File: config.mk
export PLATFORM = ihp-sg13g2
export DESIGN_NAME = bit_drain_sequencer
export DESIGN_NICKNAME = d
export VERILOG_FILES = /design/src/rtl/bit_drain_sequencer_pkg.sv /design/src/rtl/find_first.sv /design/src/rtl/onehot_to_index.sv /design/src/rtl/bit_drain_sequencer.sv
export SDC_FILE = /design/constraint.sdc
export NUM_CORES = 1
export LEC_CHECK = 0
export BUFFER_PORTS_ARGS = -buffer_cell sg13g2_buf_2
export CAP_MARGIN = 15
export CORE_AREA = 25 25 88 91
export CTS_CLUSTER_DIAMETER = 120
export DETAILED_ROUTE_END_ITERATION = 7
export DIE_AREA = 0 0 113 116
export PLACE_DENSITY = 0.69
export SLEW_MARGIN = 20
export SYNTH_ARGS = -nofsm -noshare
export SYNTH_HDL_FRONTEND = slang
export SYNTH_SLANG_ARGS = --single-unit
export TNS_END_PERCENT = 100
File: constraint.sdc
create_clock -name clk -period 1.4 [get_ports clk]
set_input_delay 0.21 -clock clk [delete_from_list [all_inputs] [get_ports clk]]
set_output_delay 0.21 -clock clk [all_outputs]
set_load 0.02 [all_outputs]
File: src/rtl/bit_drain_sequencer_pkg.sv
`default_nettype none
// ============================================================================
// Module      : bit_drain_sequencer_pkg
// Description : Shared drain-order encodings and FSM state type.
// Revision    : 1.0 - initial release
// ============================================================================
package bit_drain_sequencer_pkg;

    // Same encodings as the first-set-bit selector
    localparam int FF_LEFT_TO_RIGHT = 0;
    localparam int FF_RIGHT_TO_LEFT = 1;

    typedef enum logic [0:0] {
        ST_IDLE  = 1'b0,
        ST_DRAIN = 1'b1
    } drain_state_t;

endpackage
`default_nettype wire

File: src/rtl/find_first.sv
`default_nettype none
// ============================================================================
// Module      : find_first
// Description : One-hot select of the first set bit in the configured order.
// Revision    : 1.0 - initial release
// ============================================================================
module find_first
    import bit_drain_sequencer_pkg::*;
#(
    parameter int WIDTH     = 8,
    parameter int OPERATION = FF_LEFT_TO_RIGHT
) (
    input  logic [WIDTH-1:0] vec,
    output logic [WIDTH-1:0] onehot
);

    generate
        if (OPERATION == FF_RIGHT_TO_LEFT) begin : g_lsb_first
            logic w_seen;
            always_comb begin
                w_seen = 1'b0;
                onehot = '0;
                for (int i = 0; i < WIDTH; i++) begin
                    onehot[i] = vec[i] & ~w_seen;
                    w_seen    = w_seen | vec[i];
                end
            end
        end else begin : g_msb_first
            logic w_seen;
            always_comb begin
                w_seen = 1'b0;
                onehot = '0;
                for (int i = WIDTH - 1; i >= 0; i--) begin
                    onehot[i] = vec[i] & ~w_seen;
                    w_seen    = w_seen | vec[i];
                end
            end
        end
    endgenerate

endmodule
`default_nettype wire

File: src/rtl/onehot_to_index.sv
`default_nettype none
// ============================================================================
// Module      : onehot_to_index
// Description : One-hot to binary encoder, one OR-tree per index bit.
// Revision    : 1.0 - initial release
// ============================================================================
module onehot_to_index #(
    parameter int WIDTH = 8,
    parameter int IDX_W = $clog2(WIDTH)
) (
    input  logic [WIDTH-1:0] onehot,
    output logic [IDX_W-1:0] index
);

    generate
        for (genvar b = 0; b < IDX_W; b++) begin : g_bit
            logic w_or;
            always_comb begin
                w_or = 1'b0;
                for (int i = 0; i < WIDTH; i++) begin
                    if (((i >> b) & 1) == 1) begin
                        w_or = w_or | onehot[i];
                    end
                end
            end
            assign index[b] = w_or;
        end
    endgenerate

endmodule
`default_nettype wire

File: src/rtl/bit_drain_sequencer.sv
`default_nettype none
// ============================================================================
// Module      : bit_drain_sequencer
// Description : Drains a bit-vector one set bit per beat in priority order.
// Revision    : 1.0 - initial release
// ============================================================================
module bit_drain_sequencer
    import bit_drain_sequencer_pkg::*;
#(
    parameter int WIDTH     = 8,
    parameter int OPERATION = FF_LEFT_TO_RIGHT,
    parameter int IDX_W     = $clog2(WIDTH)
) (
    input  logic             clk,
    input  logic             reset_n,
    input  logic             flush,
    input  logic             in_valid,
    output logic             in_ready,
    input  logic [WIDTH-1:0] in_vec,
    output logic             out_valid,
    input  logic             out_ready,
    output logic [WIDTH-1:0] out_onehot,
    output logic [IDX_W-1:0] out_index,
    output logic             out_last,
    output logic [IDX_W:0]   out_count
);

    drain_state_t     r_state;
    logic [WIDTH-1:0] r_rem;
    logic [IDX_W:0]   r_cnt;

    logic [WIDTH-1:0] w_first;
    logic [WIDTH-1:0] w_onehot;
    logic             w_valid;
    logic             w_last;
    logic             w_fire;
    logic             w_accept;

    find_first #(
        .WIDTH     (WIDTH),
        .OPERATION (OPERATION)
    ) u_find_first (
        .vec    (r_rem),
        .onehot (w_first)
    );

    assign w_valid  = (r_state == ST_DRAIN);
    assign w_onehot = w_valid ? w_first : '0;
    assign w_last   = w_valid & ~|(r_rem & ~w_onehot);
    assign w_fire   = w_valid & out_ready;

    // out_ready -> in_ready is a deliberate combinational path for zero-gap reloads
    assign in_ready = ~flush & (~w_valid | (w_last & out_ready));
    assign w_accept = in_valid & in_ready;

    onehot_to_index #(
        .WIDTH (WIDTH),
        .IDX_W (IDX_W)
    ) u_onehot_to_index (
        .onehot (w_onehot),
        .index  (out_index)
    );

    assign out_valid  = w_valid;
    assign out_onehot = w_onehot;
    assign out_last   = w_last;
    assign out_count  = w_valid ? r_cnt : '0;

    always_ff @(posedge clk or negedge reset_n) begin
        if (!reset_n) begin
            r_state <= ST_IDLE;
            r_rem   <= '0;
            r_cnt   <= '0;
        end else if (flush) begin
            r_state <= ST_IDLE;
            r_rem   <= '0;
            r_cnt   <= '0;
        end else begin
            if (w_fire) begin
                r_rem <= r_rem & ~w_onehot;
                r_cnt <= r_cnt + {{IDX_W{1'b0}}, 1'b1};
                if (w_last) begin
                    r_state <= ST_IDLE;
                end
            end
            // A zero vector is consumed without producing a beat
            if (w_accept) begin
                r_rem   <= in_vec;
                r_cnt   <= '0;
                r_state <= (in_vec != '0) ? ST_DRAIN : ST_IDLE;
            end
        end
    end

endmodule
`default_nettype wire

Yosys cells after proc, flatten, opt, wreduce, memory -nomap -nowiden
Index checks and enable logic that the tools add are counted.
Word-level totals
  register bits: 13
  output and inout bits: 18
  word-level logic and storage cells: 62
Cells by class
  $add $sub $neg: 1
  mux-type cells: 13
  bitwise logic cells: 39
  reductions and logical operators: 6
Operators by type and width (number)
  8-bit 2-to-1 mux: 4
  4-bit 2-to-1 mux: 4
  1-bit OR: 16
  1-bit AND: 12
  1-bit NOT: 9
  8-bit AND: 1
  8-bit NOT: 1
  8-bit nonzero test: 1
  8-bit OR reduction: 1
  3-bit nonzero test: 2
  1-bit 2-to-1 mux: 5
  4-bit by 1-bit adder with 4-bit output (second input constant): 1
  2-bit AND reduction: 1
  1-bit logical NOT: 1

Longest topological paths before layout
Gate-level depths: netlist of run 1.
  depth in word-level cells: 20
  mapped depth: 7
  mapped depth without buffers: 5

By module
From an unflattened synthesis of run 1, not the netlist that was laid out.
Unflattened totals
  cells, all modules: 143
  area, all modules: 1945.0 um2
Modules (own cells, without submodules)
  bit_drain_sequencer: times used 1, cells an instance 122, area an instance 1730.9 um2, seq. area each 636.9 um2
  find_first: times used 1, cells an instance 15, area an instance 148.8 um2, seq. area each 0.0 um2
  onehot_to_index: times used 1, cells an instance 6, area an instance 65.3 um2, seq. area each 0.0 um2

Worst setup path before layout of run 1
No wires, ideal clock.
  path kind: reg2reg
  start point: reg r_state, in the netlist out_valid
  end point: reg r_rem[0]
  library setup time: 0.122 ns
  arrival time: 1.191 ns
  required time: 1.278 ns
  setup slack: 0.087 ns
  stages on the path, launching flop included: 7
  buffers on the path: 1
  clock period less this slack: 1.313 ns
  path through: dfrbpq_1 -> nor2b_2 -> and3_2 -> a221oi_1 -> nor4_2 -> buf_8 -> mux2_1
On the way
  word-level cells in the longest chain between the ends: 12
  elaborated cells between the ends (all ways): 16
  those cells by class: mux: 4; bitwise: 9; reduce/logical: 3
Ends and longest elaborated chain
  start: declaration: line bit_drain_sequencer.sv:28  | drain_state_t r_state;
  start signal: assignment: line bit_drain_sequencer.sv:90  | r_state <= (in_vec != '0) ? ST_DRAIN : ST_IDLE;
  8-bit 2-to-1 mux: line bit_drain_sequencer.sv:48  | assign w_onehot = w_valid ? w_first : '0;
  8-bit NOT: line bit_drain_sequencer.sv:49, bit_drain_sequencer.sv:80
  8-bit AND: line bit_drain_sequencer.sv:49, bit_drain_sequencer.sv:80
  8-bit OR reduction: line bit_drain_sequencer.sv:49  | assign w_last = w_valid & ~|(r_rem & ~w_onehot);
  1-bit logical NOT: line bit_drain_sequencer.sv:49
  1-bit AND: line bit_drain_sequencer.sv:49
  1-bit AND: line bit_drain_sequencer.sv:53  | assign in_ready = ~flush & (~w_valid | (w_last & out_ready));
  1-bit OR: line bit_drain_sequencer.sv:53
  1-bit AND: line bit_drain_sequencer.sv:53
  1-bit AND: line bit_drain_sequencer.sv:54  | assign w_accept = in_valid & in_ready;
  8-bit 2-to-1 mux: line bit_drain_sequencer.sv:87  | if (w_accept) begin
  8-bit 2-to-1 mux: line bit_drain_sequencer.sv:74  | end else if (flush) begin
  end signal: assignment: line bit_drain_sequencer.sv:80  | r_rem <= r_rem & ~w_onehot;
  end signal: assignment: line bit_drain_sequencer.sv:88  | r_rem <= in_vec;
  end: declaration: line bit_drain_sequencer.sv:29  | logic [WIDTH-1:0] r_rem;
Parallel ways exist; a longest one is shown, timed or not. The select of a mux whose other input is x is not followed.
A chain may end at the register's enable or synchronous reset.

Worst setup path in the final report of run 1
  start point: reg r_state, in the netlist out_valid
  end point: out in_ready
On the way
  word-level cells in the longest chain between the ends: 9
  elaborated cells between the ends (all ways): 10
  those cells by class: mux: 1; bitwise: 7; reduce/logical: 2
Ends and longest elaborated chain
  8-bit 2-to-1 mux: line bit_drain_sequencer.sv:48
  8-bit NOT: line bit_drain_sequencer.sv:49
  8-bit AND: line bit_drain_sequencer.sv:49
  8-bit OR reduction: line bit_drain_sequencer.sv:49
  1-bit logical NOT: line bit_drain_sequencer.sv:49
  1-bit AND: line bit_drain_sequencer.sv:49
  1-bit AND: line bit_drain_sequencer.sv:53
  1-bit OR (*): line bit_drain_sequencer.sv:53
  1-bit AND (*): line bit_drain_sequencer.sv:53
  end: declaration: line bit_drain_sequencer.sv:18  | output logic in_ready,
Every way passes the cells marked *; elsewhere a longest branch is shown, timed or not.

==> metrics, run 1 <==
status complete, no violations; global-route wire length before repair 5.99 mm; CTS Buf Count 3; vias 969; Worst Path Required 1190 ps; max-fanout violation count 0; crit-path max FO 7; worst slew pin tran 284 ps; die height 116 um; clk slew on worst S/H paths 80 ps; Metal3 Wirelength 1.72 mm; peak supply drop 7.27 mV; largest area contributor in the netlist dfrbpq_1; Post-route DRC 0; clock tree from TritonCTS done; synth top area cells dfrbpq_1 (37%), mux2_1 (7.3%), nor3_1 (5.8%); Hold WS 255 ps; core area 4010 um2; drt first pass iters 4; crit path DAT 1180 ps; CP Class reg2out; die width 113 um; synthesized cell area 1730 um2; vias per std cell 6.09; Metal4 routed WL 41 um; Sink Count 13; Leakage 130 nW; Final #Nets 173; most frequent cells in the layout buf_2 (37), nor3_1 (11), dfrbpq_1 (11); Seq cells post-synth 13; gr ovfl total 0; PwrDens 428 nW/um2; Syn Area/Cell 14.2 um2; dpl hpwl 3.23 mm; Min Clock Period, post-route 1390 ps; Max Fclk 718 MHz; share of cells above drive strength 1 27.7%; clk buf depth 2; Synth Instances 122; Synth cell types 28; Total Neg Setup Slack 0 ps; crit path launch out_valid; Reg-to-Reg Start out_valid; IO buf count 30; HP Class in2async; die area 13100 um2; tap cells 0; n_diodes 0; post-DR wirelength/cell 25.0 um; largest net degree at the start of global routing 9; I/O Pins 31; Worst-Skew Late Latency 170 ps; ratio of final minimum period to clock period 99.5%; YS warnings 1; Total GRT Usage 4.03%; setup violators final 0; synthesized net count 135; std cell rows 17; Startpoint Class flip-flop; Max-Cap Viols 0; Worst Clk Skew 4.80 ps; CTS Root Cell buf_2; antenna viol nets, final 0; DRT iter0 DRCs 72; H-tree Lvls 1; top-area cell type share of the netlist area 36.8%; final slew viol count 0; RSZ-0062 raised after global routing true; Metal2 WL 2.21 mm; relative slew slack 88.7%; initial antenna violation count 0; vias in the first global route 981; register area share after synthesis 36.8%; GPL Wtd Cong 0.533; area delta synth->final 18.7%; Fin. Hold Viols 0; Starting Density 43.1%; Post-Route WL 3.97 mm; most common cell after layout, fill and taps aside buf_2; CP endpoint kind output port; Hold-fix buffers, CTS 0
[worst max-delay path, cell delays in order, from the launching register on]
cell and delay (ps):
dfrbpq_2 230, nor2b_2 120, and3_2 170, a221oi_1 140
nor4_1 200, buf_2 150
[flip-flops by register name, summed over array words and instances (netlist names)]
| signal | cells |
|---|---|
| r_rem | 8 |
| r_cnt | 4 |
| out_valid | 1 |
[layout make-up]
type                            instances  area (um2)
Fill cell                             248        1960
Sequential cell                        13         640
Multi-Input combinational cell         91         963
Clock buffer                            3        27.2
Timing Repair Buffer                   42         367
Clock inverter                          1        5.44
Inverter                                9        49.0
[final timing paths]
path                            endpoint  slack (ps)  cells past startpoint
worst min-delay path            r_rem[0]         250                      1
worst max register to register  r_rem[5]          40                      7
worst min register to register  r_cnt[3]         350                      2
max in group asynchronous       r_cnt[0]         850                      2
worst max-delay path            in_ready           8                      5
min in group clk                r_rem[7]         290                      3
[through the flow]
step	util [%]	total power [W]	cell area [um2]	cells	setup WS [ps]
after global routing	51.2	0.000914	2050	159	-76.1
after floorplan	-	0.000697	1730	122	86.7
final	51.2	0.000877	2050	159	7.55
after CTS	50.4	0.000869	2020	156	28.7
after global placement	49.5	0.000754	1990	152	161
after detailed placement	49.5	0.000759	1990	152	111
[cells in the mapped netlist]
cell type,number
a21o_1,2
a21oi_1,6
a221oi_1,1
a22oi_1,1
and2_1,8
and3_1,6
and3_2,1
buf_1,7
buf_2,1
buf_8,1
dfrbpq_1,13
inv_1,9
mux2_1,7
nand2_1,4
nand3_1,1
nand4_1,4
nor2_1,11
nor2_2,1
nor2b_1,8
nor2b_2,1
nor3_1,11
nor4_1,4
nor4_2,1
o21ai_1,7
or2_1,1
or3_1,1
xnor2_1,1
xor2_1,3
[where the power goes]
group	switching [W]	internal (W)
Combinational	0.000115	0.0000923
Clock	0.0000748	0.0000453
Sequential	0.0000198	0.000530
[kinds of logic (layout without fill, tap and decap cells)]
group                  after synthesis  in the layout  share of synthesized area, %
AND/OR/NAND/NOR                     63             63                          35.0
AO/OA/AOI/OAI                       17             17                          9.76
buffers and inverters               18             55                          7.66
XOR/XNOR                             4              4                          3.36
flip-flops                          13             13                          36.8
multiplexers                         7              7                          7.35
[per-layer routing]
layer | vias to the layer above | global-route usage (%) | part of all wire, %
Metal5 | - | 0 | 0
Metal4 | 0 | 0 | 1.0
Metal3 | 18 | 6.05 | 43
Metal1 | 503 | - | -
Metal2 | 448 | 10.5 | 56
[repair_timing]
item                                    in CTS  in global routing
endpoints found under the hold margin        0                  0
pin swaps                                    1                  2
setup buffers                                0                  3
endpoints found under the setup margin       2                  4
resized for setup                            1                  4
Note: power is estimated with default switching activity, not from simulation.
==> run 2: changes to the inputs <==
Settings changed: CORE_AREA 25 25 88 91 to not set, CORE_MARGIN set to 25, CORE_UTILIZATION set to 40, DIE_AREA 0 0 113 116 to not set, PLACE_DENSITY 0.69 to not set.
==> run 2 against run 1 <==
Net effect: fmax rose by 1.1%; power grew 2.5%; hold slack improved by 17 ps; utilization down 0.87 points; die area rose by 2.2%; largest cell class unchanged; largest power group unchanged; sequential cell count is the same; via count up 2.2%; worst setup slack improved by 15 ps.
==> metrics, run 2 (synthesized netlist as in run 1, its figures left out) <==
status complete, no violations (unchanged); final core occ 50.3% (was 51.2%); crit path DAT 1460 ps (was 1180 ps); peak supply drop 3.46 mV (was 7.27 mV); Clk pwr share 14.0% (was 13.7%); crit-path max FO 6 (was 7); Sink Count 13 (unchanged); max-fanout violation count 0 (unchanged); Net Sw Power 0.000222 W (was 0.000209 W); Seq. cell area 650 um2 (was 640 um2); setup violators final 0 (unchanged); n_diodes 0 (unchanged); Metal3 Wirelength 1.82 mm (was 1.72 mm); GPL Wtd Cong 0.498 (was 0.533); initial antenna violation count 0 (unchanged); worst slew pin tran 221 ps (was 284 ps); Power Internal 0.000677 W (was 0.000668 W); Power Total 0.000899 W (was 0.000877 W); global-route wire length before repair 6.52 mm (was 5.99 mm); Post-route DRC 0 (unchanged); antenna viol nets, final 0 (unchanged); IO buf count 30 (unchanged); Hold Startpoint flush; vias per std cell 6.07 (was 6.09); CTS Root Cell buf_2 (unchanged); Setup WS post-layout 22.7 ps (was 7.55 ps); Sw Ratio 24.7% (was 23.9%); Post-Route WL 4.19 mm (was 3.97 mm); clk buf depth 2 (unchanged); Final #Nets 177 (was 173); Hold WS 271 ps (was 255 ps); clock tree from TritonCTS done (unchanged); Max-Cap Viols 0 (unchanged); DRT iter0 DRCs 95 (was 72); die height 116 um (about the same); PwrDens 426 nW/um2 (was 428 nW/um2); Reg2Reg Setup Slack 20 ps (was 40 ps); die area 13400 um2 (was 13100 um2); Setup crit end r_rem[4] (was in_ready); clk slew on worst S/H paths 80 ps (about the same); Metal2 WL 2.25 mm (was 2.21 mm); DP Worst Slack 94.5 ps (was 111 ps); worst-case reg-to-reg path depth 8 (was 7); I/O Pins 31 (unchanged); share of cells above drive strength 1 31.9% (was 27.7%); area of the multi-input gates 974 um2 (was 963 um2); Worst-Skew Late Latency 180 ps (was 170 ps); CP Class reg2reg (was reg2out); HP Class in2reg (was in2async); crit path launch r_rem[4] (was out_valid); drt first pass iters 4 (unchanged); CTS Buf Count 3 (unchanged); fillcell total 268 (was 248); Reg with most FFs r_rem (unchanged); Leakage 137 nW (was 130 nW); Total GRT Usage 4.20% (was 4.03%); most frequent cells in the layout buf_2 (37), nor3_1 (11), buf_1 (11) (was buf_2 (37), nor3_1 (11), dfrbpq_1 (11)); gr ovfl total 0 (unchanged); CP endpoint kind flip-flop (was output port); relative slew slack 91.2% (was 88.7%); Startpoint Class flip-flop (unchanged); Max Fclk 726 MHz (was 718 MHz); FF-to-FF End r_rem[4] (was r_rem[5]); ratio of final minimum period to clock period 98.4% (was 99.5%); std cell rows 17 (unchanged); H-tree Lvls 1 (unchanged); Metal4 routed WL 113 um (was 41 um); most common cell after layout, fill and taps aside buf_2 (unchanged); post-DR wirelength/cell 25.7 um (was 25.0 um); Starting Density 41.2% (was 43.1%); final slew viol count 0 (unchanged); Reg-to-Reg Start r_rem[4] (was out_valid); Hold-fix buffers, CTS 0 (unchanged); Largest register FFs 8 (unchanged); die width 116 um (was 113 um); largest net degree at the start of global routing 9 (unchanged); Min Clock Period, post-route 1380 ps (was 1390 ps); dpl hpwl 3.39 mm (was 3.23 mm); hold path depth 3; Worst Path Required 1480 ps (was 1190 ps); tap cells 0 (unchanged); Worst Clk Skew 9.11 ps (was 4.80 ps); area delta synth->final 22.0% (was 18.7%); vias in the first global route 1022 (was 981); sequential share of power 61.5% (was 62.7%); Gate power share 24.5% (was 23.6%); Fin. Hold Viols 0 (unchanged); Total Neg Setup Slack 0 ps (unchanged); core area 4190 um2 (was 4010 um2); vias 990 (was 969)
-- run 2: changes by cell type in the layout (fill, tap and decap cells not counted), sizes merged --
cell | previous run | this run
buf | 45 | 49
-- run 2: how the worst min path moves through the flow --
stage               slack (ps)        end
finish                     270   r_rem[7]
global route               260   r_rem[4]
CTS                        260   r_rem[7]
detailed placement         320   r_cnt[3]
global placement           330   r_cnt[3]
floorplan                  310  out_valid
-- run 2: power by group through the flow --
stage               Sequential (W)  Combinational (W)  Clock [W]
floorplan                 0.000555           0.000143          0
global placement          0.000556           0.000205          0
detailed placement        0.000558           0.000208          0
CTS                       0.000547           0.000211   0.000128
global route              0.000554           0.000244   0.000145
finish                    0.000553           0.000221   0.000126
-- run 2: cell type report --
cell class	count	area share, %
timing repair buffer	46	19.1
clock inverter	1	0.258
clock buffer	3	1.29
multi-input combinational	91	46.2
sequential	13	30.8
inverter	9	2.41
-- run 2: worst max-delay path, cell delays in order (launching register included) --
cell and delay (ps):
dfrbpq_2 230, nor2_2 90, and3_2 180, a221oi_1 110, buf_2 120, nor4_2 160
buf_1 130, buf_1 90, mux2_1 160
-- run 2: metrics by stage --
stage,cells,instance area [um2]
finish,163,2110
global route,163,2110
CTS,160,2060
detailed placement,154,2000
global placement,154,2000
floorplan,122,1730
-- run 2: what timing repair did --
item,in CTS,in global routing
setup endpoints to repair,2,12
pin swaps,2,4
gates resized for setup,1,13
setup buffers,2,3
-- run 2: per-layer routing --
metal / GRT usage [%] / vias to the layer above / part of all wire, %
Metal1: - / 508 / -
Metal2: 11.4 / 460 / 54
Metal3: 6.03 / 20 / 43
Metal4: 0 / 2 / 2.7
Metal5: 0 / - / 0.024
==> run 3: changes to the inputs <==
Settings changed: ABC_AREA set to 1, MAX_ROUTING_LAYER set to Metal4.
==> run 3 against run 2 <==
Net effect: the run now ends with setup timing unresolved; count of clock-buffer cells in the layout did not move; via count rose by 9.0%; utilization rose by 11 points; non-clock buffer count rose by 20; first-iteration DRC count fell by 46%; clock power barely moved; wire length rose by 0.26%; worst setup slack got worse by 190 ps; fmax fell by 12%; sequential cell count did not move; critical path type is now reg2out; largest cell class unchanged; largest power group unchanged.
==> metrics, run 3 <==
Fin. Hold Viols 0 (unchanged); critical path depth 9 (was 8); Reg with most FFs r_rem (unchanged); ratio of final minimum period to clock period 112% (was 98.4%); Hold-fix buffers, CTS 0 (unchanged); clk buf depth 2 (unchanged); largest net degree at the start of global routing 9 (unchanged); Power Total 0.000899 W (about the same); most frequent cells in the layout nand2_1 (37), buf_2 (33), buf_1 (29) (was buf_2 (37), nor3_1 (11), buf_1 (11)); area delta synth->final 42.0% (was 22.0%); Setup WS post-layout -166 ps (was 22.7 ps); global-route wire length before repair 6.64 mm (was 6.52 mm); Final Cell Area 2400 um2 (was 2110 um2); HP Class in2reg (unchanged); die height 115 um (was 116 um); gr ovfl total 0 (unchanged); Starting Density 43.5% (was 41.2%); max-fanout violation count 0 (unchanged); vias in the first global route 1122 (was 1022); Worst Path Buf+Inv 2 (was 3); Min Clock Period, post-route 1570 ps (was 1380 ps); Max stage delay on crit path 210 ps (was 230 ps); tap cells 0 (unchanged); Worst Path Required 1190 ps (was 1480 ps); Gate power share 26.0% (was 24.5%); core area 3890 um2 (was 4190 um2); Synth cell types 26 (was 28); crit-path max FO 4 (was 6); vias per std cell 5.21 (was 6.07); peak supply drop 5.41 mV (was 3.46 mV); Startpoint Class flip-flop (unchanged); Total GRT Usage 6.38% (was 4.20%); Max-Cap Viols 0 (unchanged); worst slew pin tran 236 ps (was 221 ps); crit path cell chain nor2_2, nand3_1, buf_2, nor3_2, nor2b_2, nor2_2, nand4_1, a21oi_2, buf_8 (was nor2_2, and3_2, a221oi_1, buf_2, nor4_2, buf_1, buf_1, mux2_1); GPL Wtd Cong 0.640 (was 0.498); die area 13200 um2 (was 13400 um2); Synth Instances 143 (was 122); setup violators final 13 (was 0); worst-case reg-to-reg path depth 13 (was 8); Clk pwr share 14.0% (about the same); post-DR wirelength/cell 20.3 um (was 25.7 um); Power Internal 0.000680 W (was 0.000677 W); CTS Buf Count 3 (unchanged); CP endpoint kind output port (was flip-flop); Hold WS 181 ps (was 271 ps); Seq cells post-synth 13 (unchanged); final slew viol count 0 (unchanged); top-area cell type share of the netlist area 37.7% (was 36.8%); largest area contributor in the netlist dfrbpq_1 (unchanged); Worst-Skew Late Latency 180 ps (about the same); Sw Ratio 24.3% (was 24.7%); Largest register FFs 8 (unchanged); Post-Route WL 4.20 mm (was 4.19 mm); synth top area cells dfrbpq_1 (38%), nand2_1 (22%), nand3_1 (7.5%) (was dfrbpq_1 (37%), mux2_1 (7.3%), nor3_1 (5.8%)); drt first pass iters 4 (unchanged); Leakage 104 nW (was 137 nW); vias 1079 (was 990); most numerous cell in the Yosys netlist nand2_1 (was dfrbpq_1); Post-route DRC 0 (unchanged); register area share after synthesis 37.7% (was 36.8%); most common cell after layout, fill and taps aside nand2_1 (was buf_2); die width 115 um (was 116 um); failing checks setup timing; PwrDens 375 nW/um2 (was 426 nW/um2); Net Sw Power 0.000219 W (was 0.000222 W); std cell rows 16 (was 17); Post-synth top cells nand2_1 (52), inv_1 (19), nand3_1 (14) (was dfrbpq_1 (13), nor2_1 (11), nor3_1 (11)); YS warnings 1 (unchanged); dpl hpwl 3.39 mm (about the same); relative slew slack 90.6% (was 91.2%); Sink Count 13 (unchanged); clock tree from TritonCTS done (unchanged); Top delay family on crit path simple AND/OR/NAND/NOR gates (unchanged); initial antenna violation count 0 (unchanged); H-tree Lvls 1 (unchanged); synthesized net count 156 (was 135); CTS Root Cell buf_2 (unchanged); share of cells above drive strength 1 33.8% (was 31.9%); Syn Area/Cell 11.8 um2 (was 14.2 um2); CP Class reg2out (was reg2reg); crit path DAT 1360 ps (was 1460 ps); synthesized cell area 1690 um2 (was 1730 um2); hold path depth 2 (was 3); Max Fclk 639 MHz (was 726 MHz); Placed Area 2140 um2 (was 2000 um2); slowest cell on the critical path dfrbpq_2 (unchanged); Worst Clk Skew 10.5 ps (was 9.11 ps); IO buf count 30 (unchanged); clk slew on worst S/H paths 90 ps (was 80 ps); DRT iter0 DRCs 51 (was 95); Final #Nets 221 (was 177); CP dominant cell by count nor2_2 (was buf_1); RSZ-0062 raised after global routing true; status complete, but fails checks (was complete, no violations); sequential share of power 60.0% (was 61.5%); Synth Flop Type dfrbpq_1 (unchanged); I/O Pins 31 (unchanged); antenna viol nets, final 0 (unchanged); n_diodes 0 (unchanged)
==> run 3: cell types whose count changed in the layout (fill, tap and decap cells not counted), moves of 6 or more <==
cell / change
buf_1: +18
nand3_1: +13
nand2_2: +16
nand2_1: +33
mux2_1: -7
buf_8: +7
nor3_1: -10
and2_1: -6
nor2_1: -7
inv_1: +10
==> run 3: metal layers <==
layer | wire [um] | GRT usage [%] | part of all wire [%] | vias up
Metal1 | - | - | - | 581
Metal2 | 2090 | 10.9 | 50 | 492
Metal3 | 2090 | 7.79 | 50 | 6
Metal4 | 28 | 0 | 0.67 | 0
Metal5 | 0 | - | 0 | -
==> run 3: area by class of cell <==
type	count	area, um2
clock buffer	3	27.2
clock inverter	1	5.44
fill	233	1490
inverter	20	116
multi-input combinational	104	963
sequential	13	640
timing repair buffer	66	648
==> run 3: kinds of logic after synthesis <==
group / count (synthesis) / synth area share, %
AOI/OAI and AO/OA: 7 / 4.40
xor gates and xnor gates: 1 / 0.858
buffers and inverters: 26 / 9.66
DFF: 13 / 37.7
and+or+nand+nor: 96 / 47.4
==> run 3: path summary, 6_finish.rpt <==
path,startpoint,to,slack (ps)
min in group asynchronous,reset_n,r_rem[4],250
min,flush,out_valid,180
max reg2reg,r_rem[6],r_rem[0],-140
min reg2reg,r_rem[5],r_rem[5],320
max,r_rem[6],in_ready,-170
max in group asynchronous,reset_n,r_cnt[3],830
==> run 3: per-stage QoR <==
stage | setup TNS (ps) | setup WS (ps) | cells | utilization [%]
4_1_cts | -1510 | -191 | 215 | 60.3
6_report | -1030 | -166 | 207 | 61.7
5_1_grt | -3670 | -321 | 207 | 61.7
2_1_floorplan | -375 | -53.6 | 143 | -
3_3_place_gp | -379 | -75.4 | 193 | 55.1
3_5_place_dp | -839 | -118 | 193 | 55.1
==> run 3: worst reg2reg max path, delay by kind of cell, from the launching register on <==
family                 cells  stage delay [ps]
flip-flops                 1              210
AND/OR/NAND/NOR           10              820
buffers and inverters      2              230
AO/OA/AOI/OAI              1              150
==> run 3: power by group through the flow <==
stage | sequential [W] | combinational [W] | clock (W)
after floorplan | 0.000549 | 0.000100 | 0
after global placement | 0.000550 | 0.000185 | 0
after detailed placement | 0.000550 | 0.000188 | 0
after CTS | 0.000539 | 0.000216 | 0.000127
after global routing | 0.000540 | 0.000259 | 0.000142
final | 0.000539 | 0.000234 | 0.000126
==> run 3: timing repair <==
item / in CTS / in global routing
endpoints found under the setup margin: 15 / 19
pin swaps: 14 / 11
setup buffers: 18 / 4
resized for setup: 5 / 25
endpoints found under the hold margin: 0 / 0
